==> config.mk <==
export PLATFORM = asap7
export DESIGN_NAME = tiny_host
export DESIGN_NICKNAME = d
export VERILOG_FILES = /design/src/rtl/tiny_pkg.sv /design/src/rtl/tiny_host_word_shifter.sv /design/src/rtl/tiny_host.sv
export SDC_FILE = /design/constraint.sdc
export NUM_CORES = 1
export LEC_CHECK = 0
export BUFFER_PORTS_ARGS = -buffer_cell BUFx2_ASAP7_75t_R
export CORE_MARGIN = 3
export CORE_UTILIZATION = 49
export CORNER = WC
export CTS_CLUSTER_SIZE = 24
export DETAILED_ROUTE_END_ITERATION = 7
export PLACE_DENSITY = 0.84
export SLEW_MARGIN = 0
export SYNTH_ARGS = -nofsm -noshare
export SYNTH_HDL_FRONTEND = slang
export SYNTH_SLANG_ARGS = --single-unit
==> constraint.sdc <==
# times in ps, capacitances in fF
create_clock -name clk -period 510 [get_ports clk]
set_input_delay 102 -clock clk [delete_from_list [all_inputs] [get_ports clk]]
set_output_delay 102 -clock clk [all_outputs]
set_load 1 [all_outputs]
==> src/rtl/tiny_pkg.sv <==
// Shared constants and FSM encoding for the tiny core host port.
package tiny_pkg;

  localparam int unsigned WORD_W         = 198;
  localparam int unsigned BYTES_PER_WORD = 25;
  localparam int unsigned ADDR_W         = 6;
  localparam int unsigned SHIFT_W        = BYTES_PER_WORD * 8;

  typedef enum logic [2:0] {
    ST_IDLE,
    ST_LOAD,
    ST_WRITE,
    ST_RUN,
    ST_RADDR,
    ST_RCAP,
    ST_SEND
  } host_state_t;

endpackage

==> src/rtl/tiny_host_word_shifter.sv <==
// 25-byte shift register: bytes enter at the bottom, leave from the top,
// with a parallel load for result words and a byte-position counter.
module word_shifter
  import tiny_pkg::*;
(
  input  logic              clk,
  input  logic              rst_n,
  input  logic              load_i,
  input  logic [WORD_W-1:0] load_data_i,
  input  logic              shift_i,
  input  logic [7:0]        byte_i,
  output logic [WORD_W-1:0] word_o,
  output logic [7:0]        top_byte_o,
  output logic              last_byte_o
);

  logic [SHIFT_W-1:0] sr_q, sr_d;
  logic [4:0]         cnt_q, cnt_d;

  assign last_byte_o = (cnt_q == 5'(BYTES_PER_WORD - 1));
  assign word_o      = sr_q[WORD_W-1:0];
  assign top_byte_o  = sr_q[SHIFT_W-1 -: 8];

  // Loaded words get two zero pad bits on top, so byte 0 goes out as {00, [197:192]}.
  always_comb begin
    sr_d  = sr_q;
    cnt_d = cnt_q;
    if (load_i) begin
      sr_d  = {{(SHIFT_W - WORD_W){1'b0}}, load_data_i};
      cnt_d = '0;
    end else if (shift_i) begin
      sr_d  = {sr_q[SHIFT_W-9:0], byte_i};
      cnt_d = last_byte_o ? '0 : cnt_q + 5'd1;
    end
  end

  always_ff @(posedge clk or negedge rst_n) begin
    if (!rst_n) begin
      sr_q  <= '0;
      cnt_q <= '0;
    end else begin
      sr_q  <= sr_d;
      cnt_q <= cnt_d;
    end
  end

endmodule

==> src/rtl/tiny_host.sv <==
// Host driver for the tiny core: streams operand words in, runs the core,
// streams result words back out as bytes.
module tiny_host
  import tiny_pkg::*;
#(
  parameter int unsigned N_IN     = 6,
  parameter int unsigned IN_BASE  = 0,
  parameter int unsigned N_OUT    = 6,
  parameter int unsigned OUT_BASE = 0
) (
  input  logic              clk,
  input  logic              reset,
  input  logic              in_valid,
  output logic              in_ready,
  input  logic [7:0]        in_data,
  output logic              out_valid,
  input  logic              out_ready,
  output logic [7:0]        out_data,
  output logic              busy,
  output logic [31:0]       run_cycles,
  output logic              core_reset,
  output logic              core_sel,
  output logic [ADDR_W-1:0] core_addr,
  output logic              core_w,
  output logic [WORD_W-1:0] core_data,
  input  logic [WORD_W-1:0] core_out,
  input  logic              core_done
);

  if (N_IN < 1 || N_IN > 64 || IN_BASE + N_IN > 64) begin : g_bad_in
    $error("tiny_host: N_IN/IN_BASE exceed core RAM");
  end
  if (N_OUT < 1 || N_OUT > 64 || OUT_BASE + N_OUT > 64) begin : g_bad_out
    $error("tiny_host: N_OUT/OUT_BASE exceed core RAM");
  end

  localparam logic [ADDR_W-1:0] LAST_IN    = ADDR_W'(N_IN - 1);
  localparam logic [ADDR_W-1:0] LAST_OUT   = ADDR_W'(N_OUT - 1);
  localparam logic [ADDR_W-1:0] IN_BASE_A  = ADDR_W'(IN_BASE);
  localparam logic [ADDR_W-1:0] OUT_BASE_A = ADDR_W'(OUT_BASE);

  host_state_t       state_q, state_d;
  logic [ADDR_W-1:0] widx_q, widx_d;
  logic [ADDR_W-1:0] ridx_q, ridx_d;
  logic [31:0]       run_q, run_d;

  logic              sh_load, sh_shift, sh_last;
  logic [WORD_W-1:0] sh_word;
  logic [7:0]        sh_top;

  word_shifter u_shifter (
    .clk         (clk),
    .rst_n       (reset),
    .load_i      (sh_load),
    .load_data_i (core_out),
    .shift_i     (sh_shift),
    .byte_i      (in_data),
    .word_o      (sh_word),
    .top_byte_o  (sh_top),
    .last_byte_o (sh_last)
  );

  assign run_cycles = run_q;

  always_comb begin
    state_d    = state_q;
    widx_d     = widx_q;
    ridx_d     = ridx_q;
    run_d      = run_q;
    in_ready   = 1'b0;
    out_valid  = 1'b0;
    out_data   = '0;
    busy       = (state_q != ST_IDLE);
    core_reset = 1'b1;
    core_sel   = 1'b1;
    core_w     = 1'b0;
    core_addr  = '0;
    core_data  = '0;
    sh_load    = 1'b0;
    sh_shift   = 1'b0;
    unique case (state_q)
      ST_IDLE: begin
        in_ready = 1'b1;
        widx_d   = '0;
        ridx_d   = '0;
        if (in_valid) begin
          sh_shift = 1'b1;
          state_d  = ST_LOAD;
        end
      end
      ST_LOAD: begin
        in_ready = 1'b1;
        if (in_valid) begin
          sh_shift = 1'b1;
          if (sh_last) state_d = ST_WRITE;
        end
      end
      ST_WRITE: begin
        core_w    = 1'b1;
        core_addr = IN_BASE_A + widx_q;
        core_data = sh_word;
        if (widx_q == LAST_IN) begin
          state_d = ST_RUN;
          run_d   = '0;
        end else begin
          widx_d  = widx_q + ADDR_W'(1);
          state_d = ST_LOAD;
        end
      end
      ST_RUN: begin
        core_reset = 1'b0;
        core_sel   = 1'b0;
        if (run_q != '1) run_d = run_q + 32'd1;
        if (core_done) state_d = ST_RADDR;
      end
      ST_RADDR: begin
        core_reset = 1'b0;
        core_addr  = OUT_BASE_A + ridx_q;
        state_d    = ST_RCAP;
      end
      ST_RCAP: begin
        core_reset = 1'b0;
        core_addr  = OUT_BASE_A + ridx_q;
        sh_load    = 1'b1;
        state_d    = ST_SEND;
      end
      ST_SEND: begin
        core_reset = 1'b0;
        out_valid  = 1'b1;
        out_data   = sh_top;
        if (out_ready) begin
          sh_shift = 1'b1;
          if (sh_last) begin
            if (ridx_q == LAST_OUT) begin
              state_d = ST_IDLE;
            end else begin
              ridx_d  = ridx_q + ADDR_W'(1);
              state_d = ST_RADDR;
            end
          end
        end
      end
      default: state_d = ST_IDLE;
    endcase
  end

  always_ff @(posedge clk or negedge reset) begin
    if (!reset) begin
      state_q <= ST_IDLE;
      widx_q  <= '0;
      ridx_q  <= '0;
      run_q   <= '0;
    end else begin
      state_q <= state_d;
      widx_q  <= widx_d;
      ridx_q  <= ridx_d;
      run_q   <= run_d;
    end
  end

endmodule

* Yosys cells after proc, flatten, opt, wreduce, memory -nomap -nowiden
Index checks and enable logic that the tools add are counted.
** Word-level totals
- Logic and storage cells :: 78
- Output and inout bits :: 250
- Register bits after elaboration :: 252
- Input bits :: 211
** Cells by class
- Reductions and logical operators :: 13
- Eq/ne operators :: 20
- Multiplexer cells :: 35
- Add/subtract/negate cells :: 4
** Operators with widths (count)
- 2-to-1 mux 200 bit :: 2
- 2-to-1 mux 198 bit :: 1
- 2-to-1 mux 32 bit :: 2
- one-hot mux 32 bit (2 select lines) :: 1
- one-hot mux 6 bit (2 select lines) :: 3
- adder 32 x 1 -> 32 bit, second input constant :: 1
- != test 32 bit, second input constant :: 1
- 2-to-1 mux 6 bit :: 4
- 2-to-1 mux 3 bit :: 7
- one-hot mux 3 bit (7 select lines) :: 1
- != test 2 bit, second input constant :: 8
- 2-to-1 mux 5 bit :: 3
- adder 6 x 1 -> 6 bit, second input constant :: 2
- equality test 6 x 3 -> 1 bit, second input constant :: 2
- equality test 3 bit, second input constant :: 3
- 2-to-1 mux 1 bit :: 8
- 2-to-1 mux 8 bit :: 1
- nonzero test 2 bit :: 4
- equality test 3 x 2 -> 1 bit, second input constant :: 2
- AND reduction 6 bit :: 1
- adder 5 x 1 -> 5 bit, second input constant :: 1
- equality test 5 bit, second input constant :: 1
- != test 2 x 1 -> 1 bit, second input constant :: 2
- AND reduction 4 bit :: 1
- 9 further kinds :: 10

* Logic depth before layout (Yosys ltp)
Gate-level depths: netlist (run 1).
- Depth in word-level cells :: 5
- Mapped depth :: 9
- Depth with buffers taken out :: 7

* Cells and area by module
Synthesis (run 1) repeated with hierarchy kept, for this count alone.
** Second synthesis, totals
- Cells, all modules :: 1708
- Area, all modules :: 220.756 sq um
** By module, submodules not included
- word_shifter :: sequential area each 77.711 sq um, cells each 1137, area each 156.210 sq um, instances 1
- tiny_host :: sequential area each 17.817 sq um, cells each 571, area each 64.546 sq um, instances 1

* Least setup slack after synthesis (run 1)
No wires, ideal clock.
- Path kind :: reg2reg
- Start point :: reg run_q[2] (netlist: run_cycles[2])
- End point :: reg run_q[29] (netlist: run_cycles[29])
- Period minus slack after synthesis :: 521.9 ps
- Slack :: -11.9 ps
- Stages on the path, launching flop included :: 9
- Arrival :: 482.4 ps
- Data required time :: 470.5 ps
- Cells stage by stage :: DFFASRHQNx1 > OR4x1 > BUFx6f > OR4x1 > BUFx6f > OR4x1 > OR3x1 > OR3x1 > OAI21x1
** On the way
- Longest elaborated chain between the ends :: 3
- Elaborated cells on any way between the ends :: 6
- Classes of those cells :: add/sub (1); eq/ne (2); mux (2); reduce/logical (1)
** RTL lines
- start, declared :: line tiny_host.sv:45 : logic [31:0] run_q, run_d;
- start signal, assigned :: line tiny_host.sv:157 : run_q <= run_d;
- adder 32 x 1 -> 32 bit / != test 32 bit (equally long branches) :: line tiny_host.sv:113 : if (run_q != '1) run_d = run_q + 32'd1;
- 2-to-1 mux 32 bit / != test 2 bit (equally long branches)
- one-hot mux 32 bit (2 select lines) / AND reduction 3 bit (equally long branches)
Several ways; a longest one is shown, not always the timed one. The select of a mux whose other input is x is not followed.
A chain may end at the register's enable or synchronous reset.

* Worst setup path in the final report (run 1)
- Start point :: reg state_q[0]
- End point :: out core_data[197]
** On the way
- Longest elaborated chain between the ends :: 2
** RTL lines
- start, declared :: line tiny_host.sv:42 : host_state_t state_q, state_d;
- start signal, assigned :: line tiny_host.sv:154 : state_q <= state_d;
- equality test 3 x 2 -> 1 bit :: line tiny_host.sv:81 : unique case (state_q)
- 2-to-1 mux 198 bit :: line tiny_host.sv:81
- end, declared :: line tiny_host.sv:25 : output logic [WORD_W-1:0] core_data,
No other way between the ends.

==> results of run 1 <==
kinds of logic (layout without fill, tap and decap cells):
group / count (synthesis) / in the layout / share of synthesized area [%]
XOR/XNOR: 2 / 2 / 0.1495
AO/OA/AOI/OAI: 506 / 506 / 26.82
other: 1 / 252 / 0.02038
buffers and inverters: 187 / 728 / 5.877
AND/OR/NAND/NOR: 544 / 544 / 22.61
flip-flops: 252 / 252 / 44.52
path summary, 6_finish.rpt:
path                                                      from                               to  cells past startpoint
worst min-delay path                                     reset  u_shifter.sr_q[165]$_DFFE_PN0P_                      3
worst max register to register          state_q[2]$_DFFE_PN0P_   u_shifter.sr_q[57]$_DFFE_PN0P_                      9
worst min register to register  u_shifter.cnt_q[4]$_DFFE_PN0P_   u_shifter.cnt_q[4]$_DFFE_PN0P_                      1
min in group clk                                    in_data[3]    u_shifter.sr_q[3]$_DFFE_PN0P_                      3
max in group asynchronous                                reset       run_cycles[28]$_DFFE_PN0P_                      4
worst max-delay path                    state_q[0]$_DFFE_PN0P_                   core_data[197]                      6
tightest hold or removal path, cell delays in order:
cell	delay (ps)
BUFx2_ASAP7_75t_R	19
BUFx2_ASAP7_75t_R	24
BUFx8_ASAP7_75t_R	53
stage by stage:
stage	setup slack, ps	util, %	total power (W)	cells	TNS, ps
after global placement	18.44	61.67	0.001781	2331	0
after CTS	-80.45	66.34	0.002380	2423	-19637
after global routing	-101.4	67.79	0.002532	2436	-28573
after detailed placement	8.800	61.67	0.001798	2331	0
after floorplan	-11.88	-	0.001481	1743	-11.88
final	-73.45	67.79	0.002450	2436	-19304
state kept, by name, indices dropped and copies added (netlist names):
register         count
u_shifter.sr_q     200
run_cycles          32
ridx_q               6
widx_q               6
u_shifter.cnt_q      5
state_q              3
cell type report:
| type | instances | area [um2] | share of cell area [%] |
|---|---|---|---|
| clock inverters | 1 | 0.07290 | 0.02508 |
| multi-input cells | 1052 | 111.0 | 38.20 |
| clock buffers | 61 | 9.871 | 3.396 |
| inverters | 53 | 2.479 | 0.8527 |
| tie cells | 252 | 11.02 | 3.792 |
| repair buffers | 613 | 56.24 | 19.35 |
| flip-flops and latches | 252 | 95.53 | 32.86 |
| well taps | 152 | 4.432 | 1.525 |
layer usage:
metal,vias to the layer above,global-route usage [%]
M4,319,7.196
M7,-,0
M5,4,5.662
M6,4,0
M3,1680,20.17
M2,9960,21.76
M1,6428,-
power groups by stage:
stage               Clock [W]  Combinational [W]  Sequential, W
floorplan                   0           0.000679       0.000802
global placement            0           0.000945       0.000836
detailed placement          0           0.000959       0.000839
CTS                  0.000459            0.00108       0.000838
global route         0.000478            0.00119       0.000861
finish               0.000459            0.00114       0.000852
layout by cell type, fill, tap and decap left out, types with 2 or more instances in the layout:
cell and instances:
OR2x4_ASAP7_75t_R 3, INVx1_ASAP7_75t_R 48, INVx2_ASAP7_75t_R 3, BUFx10_ASAP7_75t_R 7
TIEHIx1_ASAP7_75t_R 252, DFFASRHQNx1_ASAP7_75t_R 252, OA211x2_ASAP7_75t_R 191, AND4x1_ASAP7_75t_R 5
OAI21x1_ASAP7_75t_R 24, OR3x1_ASAP7_75t_R 29, BUFx6f_ASAP7_75t_R 69, AO21x2_ASAP7_75t_R 2
BUFx2_ASAP7_75t_R 389, AO32x1_ASAP7_75t_R 4, INVx5_ASAP7_75t_R 2, BUFx3_ASAP7_75t_R 134
OR4x2_ASAP7_75t_R 4, NOR2x1_ASAP7_75t_R 153, NOR3x1_ASAP7_75t_R 2, OR4x1_ASAP7_75t_R 20
AND5x1_ASAP7_75t_R 3, NOR2x2_ASAP7_75t_R 76, BUFx8_ASAP7_75t_R 45, OR5x1_ASAP7_75t_R 3
BUFx5_ASAP7_75t_R 4, NAND2x1_ASAP7_75t_R 202, AND3x1_ASAP7_75t_R 12, AO21x1_ASAP7_75t_R 49
BUFx16f_ASAP7_75t_R 3, AND2x4_ASAP7_75t_R 2, AOI21x1_ASAP7_75t_R 208, OAI22x1_ASAP7_75t_R 6
OA21x2_ASAP7_75t_R 20, OR2x2_ASAP7_75t_R 8, BUFx12f_ASAP7_75t_R 18, AND2x2_ASAP7_75t_R 18
BUFx4_ASAP7_75t_R 5
repair_timing:
item                                   4_1_cts  5_1_grt
endpoints found under the hold margin       58        0
setup endpoints to repair                  217      429
gates resized for setup                    209      142
gates cloned                                11        3
hold buffers                                 3        0
setup buffers                               16       11
pin swaps                                    5        2
==> qor.yml, run 1 <==
run_status:
  status: "complete, but fails checks"
  failing_checks: "negative setup slack"
power_and_ir_drop:
  cellInternalPower_w: 0.001495
  cellLeakagePower_nw: 3731
  power.share.sequential_pct: 34.8
  pwr-share-comb_pct: 46.5
  total_switching_power_w: 0.0009512
  power_frac_clock_pct: 18.7
  power.density_cell_area_mw_per_mm2: 8428
  vdd_drop_max_v: 0.004601
  power.share.switching_pct: 38.83
routing:
  route.detailed.drc: 0
  wl_m4_um: 1202
  wirelength_m2_um: 2096
  drt.antenna.violating_nets: 0
  wire_per_inst_um: 2.896
  viasPerCell: 7.551
  first_iter_violations: 638
  vias: 18395
  wl_m3_um: 3147
  wl_um: 7054
  drt-pass1-iter-count: 4
critical_path:
  cp_slowest_stage_delay_ps: 106
  timing.critical_path.mode_cell: "BUFx6f_ASAP7_75t_R"
  critical_path_peak_fanout: 11
  criticalPathCategory: "register to output port"
  worst_path_max_delay_cell: "DFFASRHQNx1_ASAP7_75t_R"
  crit_path_cell_trace: "AND2x4, NAND2x2, BUFx6f, BUFx6f, NOR2x1, BUFx3"
  timing.reg2reg.setup_slack_ps: -49
  worstPathArrival_ps: 481
  critical-path-top-delay-family: "buffers and inverters"
  cp_data_required_time_ps: 408
  critical_path_buf_inv_count: 3
  startpoint_type: "register"
  worst_setup_path_end_kind: "output port"
sta:
  postLayoutSetupSlackWorst_ps: -73.45
  slew-limit-headroom_pct: 52.11
  slew_violations: 0
  final_min_period_ps: 583.5
  tightestPinTransition_ps: 153.2
  final.period_utilization_pct: 114.4
  final.hold.worst_slack_ps: 17.48
  clock.fmax_mhz: 1714
  setup_violations: 418
  rsz0062_at_grt: "yes"
  final_report_hold_violation_count: 0
  finClkSkew_ps: 10.18
floorplan:
  core.rowCount: 76
  initial_core_util_pct: 50.04
  core-area_um2: 428.8
  dieArea_um2: 725.0
  floorplan.die.width_um: 26.93
  die-height_um: 26.93
  count_of_pins_on_the_block_boundary: 461
placed_design:
  placement.cell_area_um2: 264.5
  place_congestion: 0.5960
  place.detailed.hpwl_um: 5308
  portBuffers: 460
global_routing:
  grt.total_usage_pct: 11.04
  number_of_global_route_vias_before_repair: 16564
  gr-total-overflow: 0
  grt_max_degree: 66
  wire_length_of_the_first_global_routing_pass_um: 10130
finish:
  final_net_count: 2469
  fillCellCount: 1936
  n_antenna_cell: 0
  postLayoutCellArea_um2: 290.7
  drive_gt1_share_pct: 44.26
  layout-area-overhead-vs-synth_pct: 35.46
synth:
  netlist_top_cells_area: "DFFASRHQNx1_ASAP7_75t_R 45%, AOI21x1_ASAP7_75t_R 11%, OA211x2_ASAP7_75t_R 10%, NOR2x1_ASAP7_75t_R 9.3%, NAND2x1_ASAP7_75t_R 8.3%"
  yosysTopAreaCell: "DFFASRHQNx1_ASAP7_75t_R"
  yosysSeqAreaShare_pct: 44.52
  syn_avg_cell_area_um2: 0.1438
  synthMostInstantiatedCell: "DFFASRHQNx1_ASAP7_75t_R"
  synth.lib_cells_used.distinct: 35
  yosys_register_bits: 252
  netlist_instances: 1492
  synth_largest_type_area_fraction_pct: 44.52
  synthesis.area_um2: 214.6
  synth.top_cells.by_count: "252 x DFFASRHQNx1_ASAP7_75t_R, 229 x NOR2x1_ASAP7_75t_R, 208 x AOI21x1_ASAP7_75t_R, 203 x NAND2x1_ASAP7_75t_R, 191 x OA211x2_ASAP7_75t_R"
  async_reset_ff_share_pct: 100.0
  ys.warnings.count: 1
  synth_ff_type: "DFFASRHQNx1_ASAP7_75t_R"
clock_network:
  clkSinkCount: 252
  clk_pin_slew_worst_paths_ps: 23
  ctsHtreeMaxLevel: 2
  cts_max_path_buffers: 3
  numCtsBuffers: 34
  clock_tree.root_cell: "BUFx4_ASAP7_75t_R"
  clock_insertion_delay_at_the_later_pin_of_the_skew_report_ps: 141
  tritoncts: "done"
worst_hold_path:
  hold_path.class: "primary input to asynchronous set/reset pin"
run:
  maxCapViolations: 0
(Power assumes the default switching activity.)
==> run 2: changes to the inputs <==
==> constraint.sdc (replaced) <==
# times in ps, capacitances in fF
create_clock -name clk -period 510 [get_ports clk]
set_input_delay 25.5 -clock clk [delete_from_list [all_inputs] [get_ports clk]]
set_output_delay 25.5 -clock clk [all_outputs]
set_load 1 [all_outputs]
==> run 2 against run 1 <==
Compared with the run above:
- the run still ends with negative setup slack unresolved
- combinational power grew 22%
- clock skew grew 0.59 ps
- sequential power grew 2.6%
- clock power shrank 9.4%
- clock-buffer cell count shrank 5
- power grew 9.5%
- non-clock buffer count grew 622
==> qor.yml, run 2 (synthesis gave the netlist of run 1 again) <==
run_status:
  status: "complete, but fails checks"
  failing_checks: "negative setup slack"
floorplan:
  core.rowCount: 76  # unchanged
  die-height_um: 26.93  # unchanged
  initial_core_util_pct: 50.04  # unchanged
  count_of_pins_on_the_block_boundary: 461  # unchanged
  core-area_um2: 428.8  # unchanged
  dieArea_um2: 725.0  # unchanged
  floorplan.die.width_um: 26.93  # unchanged
clock_network:
  ctsHtreeMaxLevel: 2  # unchanged
  clock_insertion_delay_at_the_later_pin_of_the_skew_report_ps: 141  # about the same
  numCtsBuffers: 34  # unchanged
  clock_tree.root_cell: "BUFx4_ASAP7_75t_R"
  cts_max_path_buffers: 3  # unchanged
  tritoncts: "done"
  clk_pin_slew_worst_paths_ps: 22  # about the same
  clkSinkCount: 252  # unchanged
sta:
  slew_violations: 0  # unchanged
  rsz0062_at_grt: "yes"
  clock.fmax_mhz: 1836  # +7.1%
  setup_violations: 290  # -31%
  tns_ps: -2704  # +16,600 ps
  postLayoutSetupSlackWorst_ps: -34.69  # +38.77 ps
  slew-limit-headroom_pct: 29.91  # -22 points
  finClkSkew_ps: 10.77  # +0.5920 ps
  tightestPinTransition_ps: 224.3  # +71.04 ps
  final_report_hold_violation_count: 0  # unchanged
  final_min_period_ps: 544.7  # -38.77 ps
  final.period_utilization_pct: 106.8  # -7.6 points
run:
  maxCapViolations: 0  # unchanged
finish:
  regMostFlops: "u_shifter.sr_q"
  layout-area-overhead-vs-synth_pct: 59.54
  final_cell_count_no_fill: 3054  # +25%
  drive_gt1_share_pct: 57.44  # +13 points
  mostFrequentLayoutCell: "BUFx2_ASAP7_75t_R"
  most-common-layout-cells: "1,000 x BUFx2_ASAP7_75t_R, 252 x DFFASRHQNx1_ASAP7_75t_R, 252 x TIEHIx1_ASAP7_75t_R"
  final_net_count: 3093  # +25%
  flip_flop_count_of_the_largest_register_after_layout: 200  # unchanged
  n_antenna_cell: 0  # unchanged
power_and_ir_drop:
  vdd_drop_max_v: 0.003351  # -27%
  pwr-share-comb_pct: 51.9  # +5.4 points
  power_frac_clock_pct: 15.5  # -3.2 points
  total_switching_power_w: 0.001085  # +14%
  power_w: 0.002683  # +9.5%
  cellInternalPower_w: 0.001594  # +6.6%
  power.share.switching_pct: 40.44  # +1.6 points
  cellLeakagePower_nw: 4514  # +21%
  power.density_cell_area_mw_per_mm2: 7837  # -7.0%
  power.share.sequential_pct: 32.6  # -2.2 points
global_routing:
  number_of_global_route_vias_before_repair: 20012  # +21%
  gr-total-overflow: 0  # unchanged
  wire_length_of_the_first_global_routing_pass_um: 12270  # +21%
  grt.total_usage_pct: 13.39  # +2.4 points
  grt_max_degree: 71  # +7.6%
routing:
  vias: 23376  # +27%
  wl_um: 9532  # +35%
  wire_per_inst_um: 3.121  # +7.8%
  route.detailed.drc: 0  # unchanged
  viasPerCell: 7.654  # +1.4%
  drt-pass1-iter-count: 4  # unchanged
  drt.antenna.violating_nets: 0  # unchanged
  first_iter_violations: 705  # +11%
placed_design:
  dpl.cell_count: 2324  # -0.30%
  portBuffers: 460  # unchanged
  place_congestion: 0.5862  # -1.6%
  place.detailed.hpwl_um: 5263  # -0.86%
critical_path:
  worstPathArrival_ps: 644  # +162 ps
  timing.reg2reg.setup_slack_ps: -35  # +14 ps
  reg2regPathDepth: 11  # +2
  worst_setup_path_end_kind: "register"
  startpoint_type: "register"
  rr_startpoint: "state_q[1]$_DFFE_PN0P_"
  criticalPathCategory: "register to register"
  cp_data_required_time_ps: 609  # +201 ps
  critical_path_peak_fanout: 7  # -4
  rr_endpoint: "u_shifter.sr_q[109]$_DFFE_PN0P_"
worst_hold_path:
  hold_path.class: "primary input to asynchronous set/reset pin"
run 2: worst max path at each step:
stage / start / endpoint / slack (ps) / cells past startpoint
after floorplan: run_cycles[2]$_DFFE_PN0P_ / run_cycles[29]$_DFFE_PN0P_ / -12 / 8
after global placement: run_cycles[11]$_DFFE_PN0P_ / run_cycles[1]$_DFFE_PN0P_ / 13 / 7
after detailed placement: run_cycles[11]$_DFFE_PN0P_ / run_cycles[9]$_DFFE_PN0P_ / 2 / 7
after CTS: state_q[0]$_DFFE_PN0P_ / core_data[19] / -19 / 8
after global routing: state_q[1]$_DFFE_PN0P_ / u_shifter.sr_q[109]$_DFFE_PN0P_ / -44 / 11
final: state_q[1]$_DFFE_PN0P_ / u_shifter.sr_q[109]$_DFFE_PN0P_ / -35 / 11
run 2: layer usage:
layer | wire, um | up-vias | GRT usage, %
M3 | 4689 | 2993 | 27.66
M7 | 8 | - | 0
M2 | 2388 | 12152 | 24.97
M6 | 2 | 12 | 0
M4 | 1677 | 533 | 6.939
M5 | 765 | 12 | 6.012
M1 | - | 7674 | -
run 2: worst max-delay path: stages, from the launching register on:
cell                     delay, ps
DFFASRHQNx1_ASAP7_75t_R         98
INVx1_ASAP7_75t_R               27
BUFx2_ASAP7_75t_R               33
BUFx2_ASAP7_75t_R               28
AND3x1_ASAP7_75t_R              24
OA21x2_ASAP7_75t_R              44
AO21x2_ASAP7_75t_R              60
BUFx6f_ASAP7_75t_R              47
BUFx6f_ASAP7_75t_R              33
BUFx12f_ASAP7_75t_R             25
OA211x2_ASAP7_75t_R             57
AOI21x1_ASAP7_75t_R             22
run 2: power groups by stage:
| stage | clock (W) | combinational (W) | sequential [W] |
|---|---|---|---|
| floorplan | 0 | 0.000679 | 0.000802 |
| global placement | 0 | 0.000939 | 0.000837 |
| detailed placement | 0 | 0.000952 | 0.000839 |
| CTS | 0.000408 | 0.00120 | 0.000853 |
| global route | 0.000428 | 0.00143 | 0.000877 |
| finish | 0.000416 | 0.00139 | 0.000874 |
run 2: what timing repair did:
action | CTS | global route
pin swaps | 3 | 52
hold buffers | 483 | 105
setup buffers | 13 | 33
endpoints found under the hold margin | 279 | 105
endpoints found under the setup margin | 216 | 373
cloned | 18 | 26
run 2: metrics by stage:
stage / setup slack, ps / hold slack [ps] / area (um2) / utilization, %
3_5_place_dp: 1.929 / 53.75 / 263.4 / 61.41
5_1_grt: -43.80 / -2.402 / 342.4 / 79.83
3_3_place_gp: 12.87 / 54.93 / 263.4 / 61.41
6_report: -34.69 / 7.679 / 342.4 / 79.83
2_1_floorplan: -11.88 / -2.748 / 225.6 / -
4_1_cts: -18.80 / -9.925 / 323.8 / 75.50
run 2: final cells by class:
class	instances	area (um2)
clock buffer	56	8.471
fill	1376	86.47
inverter	53	2.406
multi-input combinational	1054	113.5
sequential	252	95.53
tap	152	4.432
tie	252	11.02
timing repair buffer	1235	107.0
==> run 3: changes to the inputs <==
- ABC_AREA: default -> 1
- CORE_UTILIZATION: 49 -> 50
==> run 3 against run 2 <==
Compared with the run above:
- the run now ends clean
- non-clock buffer count down 258
- critical path type is now register to output port
- global-route usage fell by 1.6 points
- critical endpoint is now core_data[83]
- largest power group unchanged
- worst setup slack gained 36 ps
- clock-buffer cell count is 30 lower
- sequential cell count stayed put
- power fell by 1.9%
==> qor.yml, run 3 <==
clock_network:
  numCtsBuffers: 17  # -50%
  clkSinkCount: 252  # unchanged
  clock_insertion_delay_at_the_later_pin_of_the_skew_report_ps: 129  # -12 ps
  clk_pin_slew_worst_paths_ps: 22  # about the same
  tritoncts: "done"
  clock_tree.root_cell: "BUFx8_ASAP7_75t_R"
  cts_max_path_buffers: 3  # unchanged
  ctsHtreeMaxLevel: 1  # -1
sta:
  finClkSkew_ps: 14.65  # +3.875 ps
  slew_violations: 0  # unchanged
  rsz0062_at_grt: "yes"
  slew-limit-headroom_pct: 41.79  # +12 points
  tns_ps: 0  # +2704 ps
  clock.fmax_mhz: 1964  # +7.0%
  final_report_hold_violation_count: 0  # unchanged
  tightestPinTransition_ps: 186.3  # -37.99 ps
  final.period_utilization_pct: 99.84  # -7.0 points
  setup_violations: 0  # -100%
  final_min_period_ps: 509.2  # -35.51 ps
routing:
  wl_m4_um: 1421  # -15%
  wl_um: 8251  # -13%
  viasPerCell: 6.995  # -8.6%
  route.detailed.drc: 0  # unchanged
  wire_per_inst_um: 2.641  # -15%
  vias: 21851  # -6.5%
  drt.antenna.violating_nets: 0  # unchanged
  drt-pass1-iter-count: 4  # unchanged
  first_iter_violations: 480  # -32%
  wl_m3_um: 4046  # -14%
  wirelength_m2_um: 2302  # -3.6%
synth:
  synthXorXnorAreaFrac_pct: 0.4029  # +0.25 points
  yosysTopAreaCell: "DFFASRHQNx1_ASAP7_75t_R"
  yosysSeqAreaShare_pct: 40.00  # -4.5 points
  synth.top_cells.by_count: "674 x NOR2x1_ASAP7_75t_R, 412 x AO21x1_ASAP7_75t_R, 252 x DFFASRHQNx1_ASAP7_75t_R, 107 x NAND2x1_ASAP7_75t_R, 68 x BUFx2_ASAP7_75t_R"
  compound_gate_fraction_of_synth_area_pct: 18.32  # -8.5 points
  yosys_register_bits: 252  # unchanged
  netlist_top_cells_area: "DFFASRHQNx1_ASAP7_75t_R 40%, NOR2x1_ASAP7_75t_R 25%, AO21x1_ASAP7_75t_R 15%, NAND2x1_ASAP7_75t_R 3.9%, NAND3x1_ASAP7_75t_R 2.9%"
  simple_gate_fraction_of_synth_area_pct: 34.33  # +12 points
  synthMostInstantiatedCell: "NOR2x1_ASAP7_75t_R"
  synth_largest_type_area_fraction_pct: 40.00  # -4.5 points
  netlist_instances: 1835  # +23%
  async_reset_ff_share_pct: 100.0  # unchanged
  synth_ff_type: "DFFASRHQNx1_ASAP7_75t_R"
  syn_avg_cell_area_um2: 0.1301  # -9.5%
  synth_adder_area_share_pct: 0  # unchanged
  synthesis.area_um2: 238.8  # +11%
  ys.warnings.count: 1  # unchanged
  synth_comb_area_leader: "simple AND/OR/NAND/NOR gates"
  synth.lib_cells_used.distinct: 29  # -17%
power_and_ir_drop:
  pwr-share-comb_pct: 55.1  # +3.2 points
  total_switching_power_w: 0.001146  # +5.6%
  cellInternalPower_w: 0.001482  # -7.0%
  power_frac_clock_pct: 14.5  # -1.0 points
  vdd_drop_max_v: 0.005534  # +65%
  power_w: 0.002632  # -1.9%
  power.share.sequential_pct: 30.4  # -2.2 points
  cellLeakagePower_nw: 3909  # -13%
  power.share.switching_pct: 43.53  # +3.1 points
  power.density_cell_area_mw_per_mm2: 8015  # +2.3%
finish:
  multiInputGateArea_um2: 127.7  # +13%
  flip_flop_count_of_the_largest_register_after_layout: 200  # unchanged
  layout-area-overhead-vs-synth_pct: 37.48
  layout.area.seq_um2: 95.53  # unchanged
  final_net_count: 3164  # +2.3%
  most-common-layout-cells: "846 x BUFx2_ASAP7_75t_R, 657 x NOR2x1_ASAP7_75t_R, 412 x AO21x1_ASAP7_75t_R"
  regMostFlops: "u_shifter.sr_q"
  mostFrequentLayoutCell: "BUFx2_ASAP7_75t_R"
  drive_gt1_share_pct: 36.77  # -21 points
  fillCellCount: 1864  # +35%
  finalCoreUtilization_pct: 69.68  # -10 points
  n_antenna_cell: 0  # unchanged
worst_hold_path:
  hold-path-cell-count: 5
  worstHoldStart: "out_ready"
  hold_path_end: "state_q[2]$_DFFE_PN0P_"
  hold_path.class: "primary input to register"
floorplan:
  dieArea_um2: 775.8  # +7.0%
  core.rowCount: 80  # +5.3%
  count_of_pins_on_the_block_boundary: 461  # unchanged
  die-height_um: 27.85  # +3.4%
  floorplan.die.width_um: 27.85  # +3.4%
  core-area_um2: 471.2  # +9.9%
  initial_core_util_pct: 50.68  # +0.64 points
run:
  maxCapViolations: 0  # unchanged
placed_design:
  place.detailed.hpwl_um: 5532  # +5.1%
  portBuffers: 460  # unchanged
  place_congestion: 0.6219  # +6.1%
global_routing:
  gr-total-overflow: 0  # unchanged
  grt.total_usage_pct: 11.75  # -1.6 points
  wire_length_of_the_first_global_routing_pass_um: 11560  # -5.8%
  grt_max_degree: 69  # -2.8%
  number_of_global_route_vias_before_repair: 19728  # -1.4%
critical_path:
  timing.reg2reg.setup_slack_ps: 10  # +45 ps
  rr_endpoint: "u_shifter.sr_q[161]$_DFFE_PN0P_"
  reg2regPathDepth: 10  # -1
  worst_setup_path_end_kind: "output port"
  cp_data_required_time_ps: 485  # -125 ps
  rr_startpoint: "state_q[2]$_DFFE_PN0P_"
  critical_path_peak_fanout: 14  # +7
  startpoint_type: "register"
  worstPathArrival_ps: 484  # -160 ps
  criticalPathCategory: "register to output port"
run_status:
  status: "complete, no violations"
run 3: cell type report:
type / count / share of cell area, %
repair inverters: 3 / 0.1110
clock inverters: 4 / 0.1288
repair buffers: 977 / 23.95
multi-input cells: 1377 / 38.90
clock buffers: 26 / 1.963
flip-flops and latches: 252 / 29.10
tie cells: 252 / 3.357
well taps: 160 / 1.421
inverters: 73 / 1.075
run 3: timing repair:
item | in CTS | in global routing
endpoints found under the setup margin | 212 | 394
hold endpoints to repair | 260 | 0
hold buffers | 415 | 0
pin swaps | 1 | 3
setup buffers | 7 | 20
cloned | 2 | 7
run 3: cells by family after synthesis:
| logic type | count (synthesis) |
|---|---|
| buffers and inverters | 205 |
| xor gates and xnor gates | 6 |
| other | 1 |
| DFF | 252 |
| and+or+nand+nor | 893 |
| AOI/OAI and AO/OA | 478 |
run 3: metal layers:
layer	vias up	GRT usage, %
M7	-	0
M2	11505	22.76
M1	7853	-
M3	2146	24.71
M5	4	3.512
M4	343	6.322
M6	0	0
run 3: power groups by stage:
stage	Sequential (W)	Clock [W]	Combinational, W
global placement	0.000793	0	0.00121
detailed placement	0.000794	0	0.00123
floorplan	0.000760	0	0.00110
finish	0.000800	0.000381	0.00145
global route	0.000807	0.000395	0.00151
CTS	0.000787	0.000381	0.00131
run 3: how the worst max path moves through the flow:
stage	slack, ps	startpoint	end
after floorplan	58	state_q[0]$_DFFE_PN0P_	u_shifter.sr_q[126]$_DFFE_PN0P_
after global placement	22	state_q[1]$_DFFE_PN0P_	u_shifter.sr_q[117]$_DFFE_PN0P_
after detailed placement	15	state_q[1]$_DFFE_PN0P_	u_shifter.sr_q[117]$_DFFE_PN0P_
after CTS	-22	state_q[2]$_DFFE_PN0P_	core_data[142]
after global routing	-20	state_q[2]$_DFFE_PN0P_	core_data[21]
final	0.8	state_q[2]$_DFFE_PN0P_	core_data[83]
run 3: per-stage QoR:
stage               instances  hold slack (ps)  cell area (um2)  worst slack (ps)
finish                   3124            7.836            328.3            0.8274
global route             3124            5.217            328.3            -20.32
CTS                      3098            2.546            320.9            -22.45
detailed placement       2645            47.31            282.2             15.24
global placement         2645            47.20            282.2             21.86
floorplan                2086           -2.748            249.8             58.06
run 3: critical path, cell delays in order (launching register included):
cell and delay [ps]:
DFFASRHQNx1_ASAP7_75t_R 100, NAND2x1_ASAP7_75t_R 43, NOR2x2_ASAP7_75t_R 42, BUFx3_ASAP7_75t_R 44
INVx6_ASAP7_75t_R 22, BUFx12f_ASAP7_75t_R 38, NOR2x1_ASAP7_75t_R 21, BUFx2_ASAP7_75t_R 41
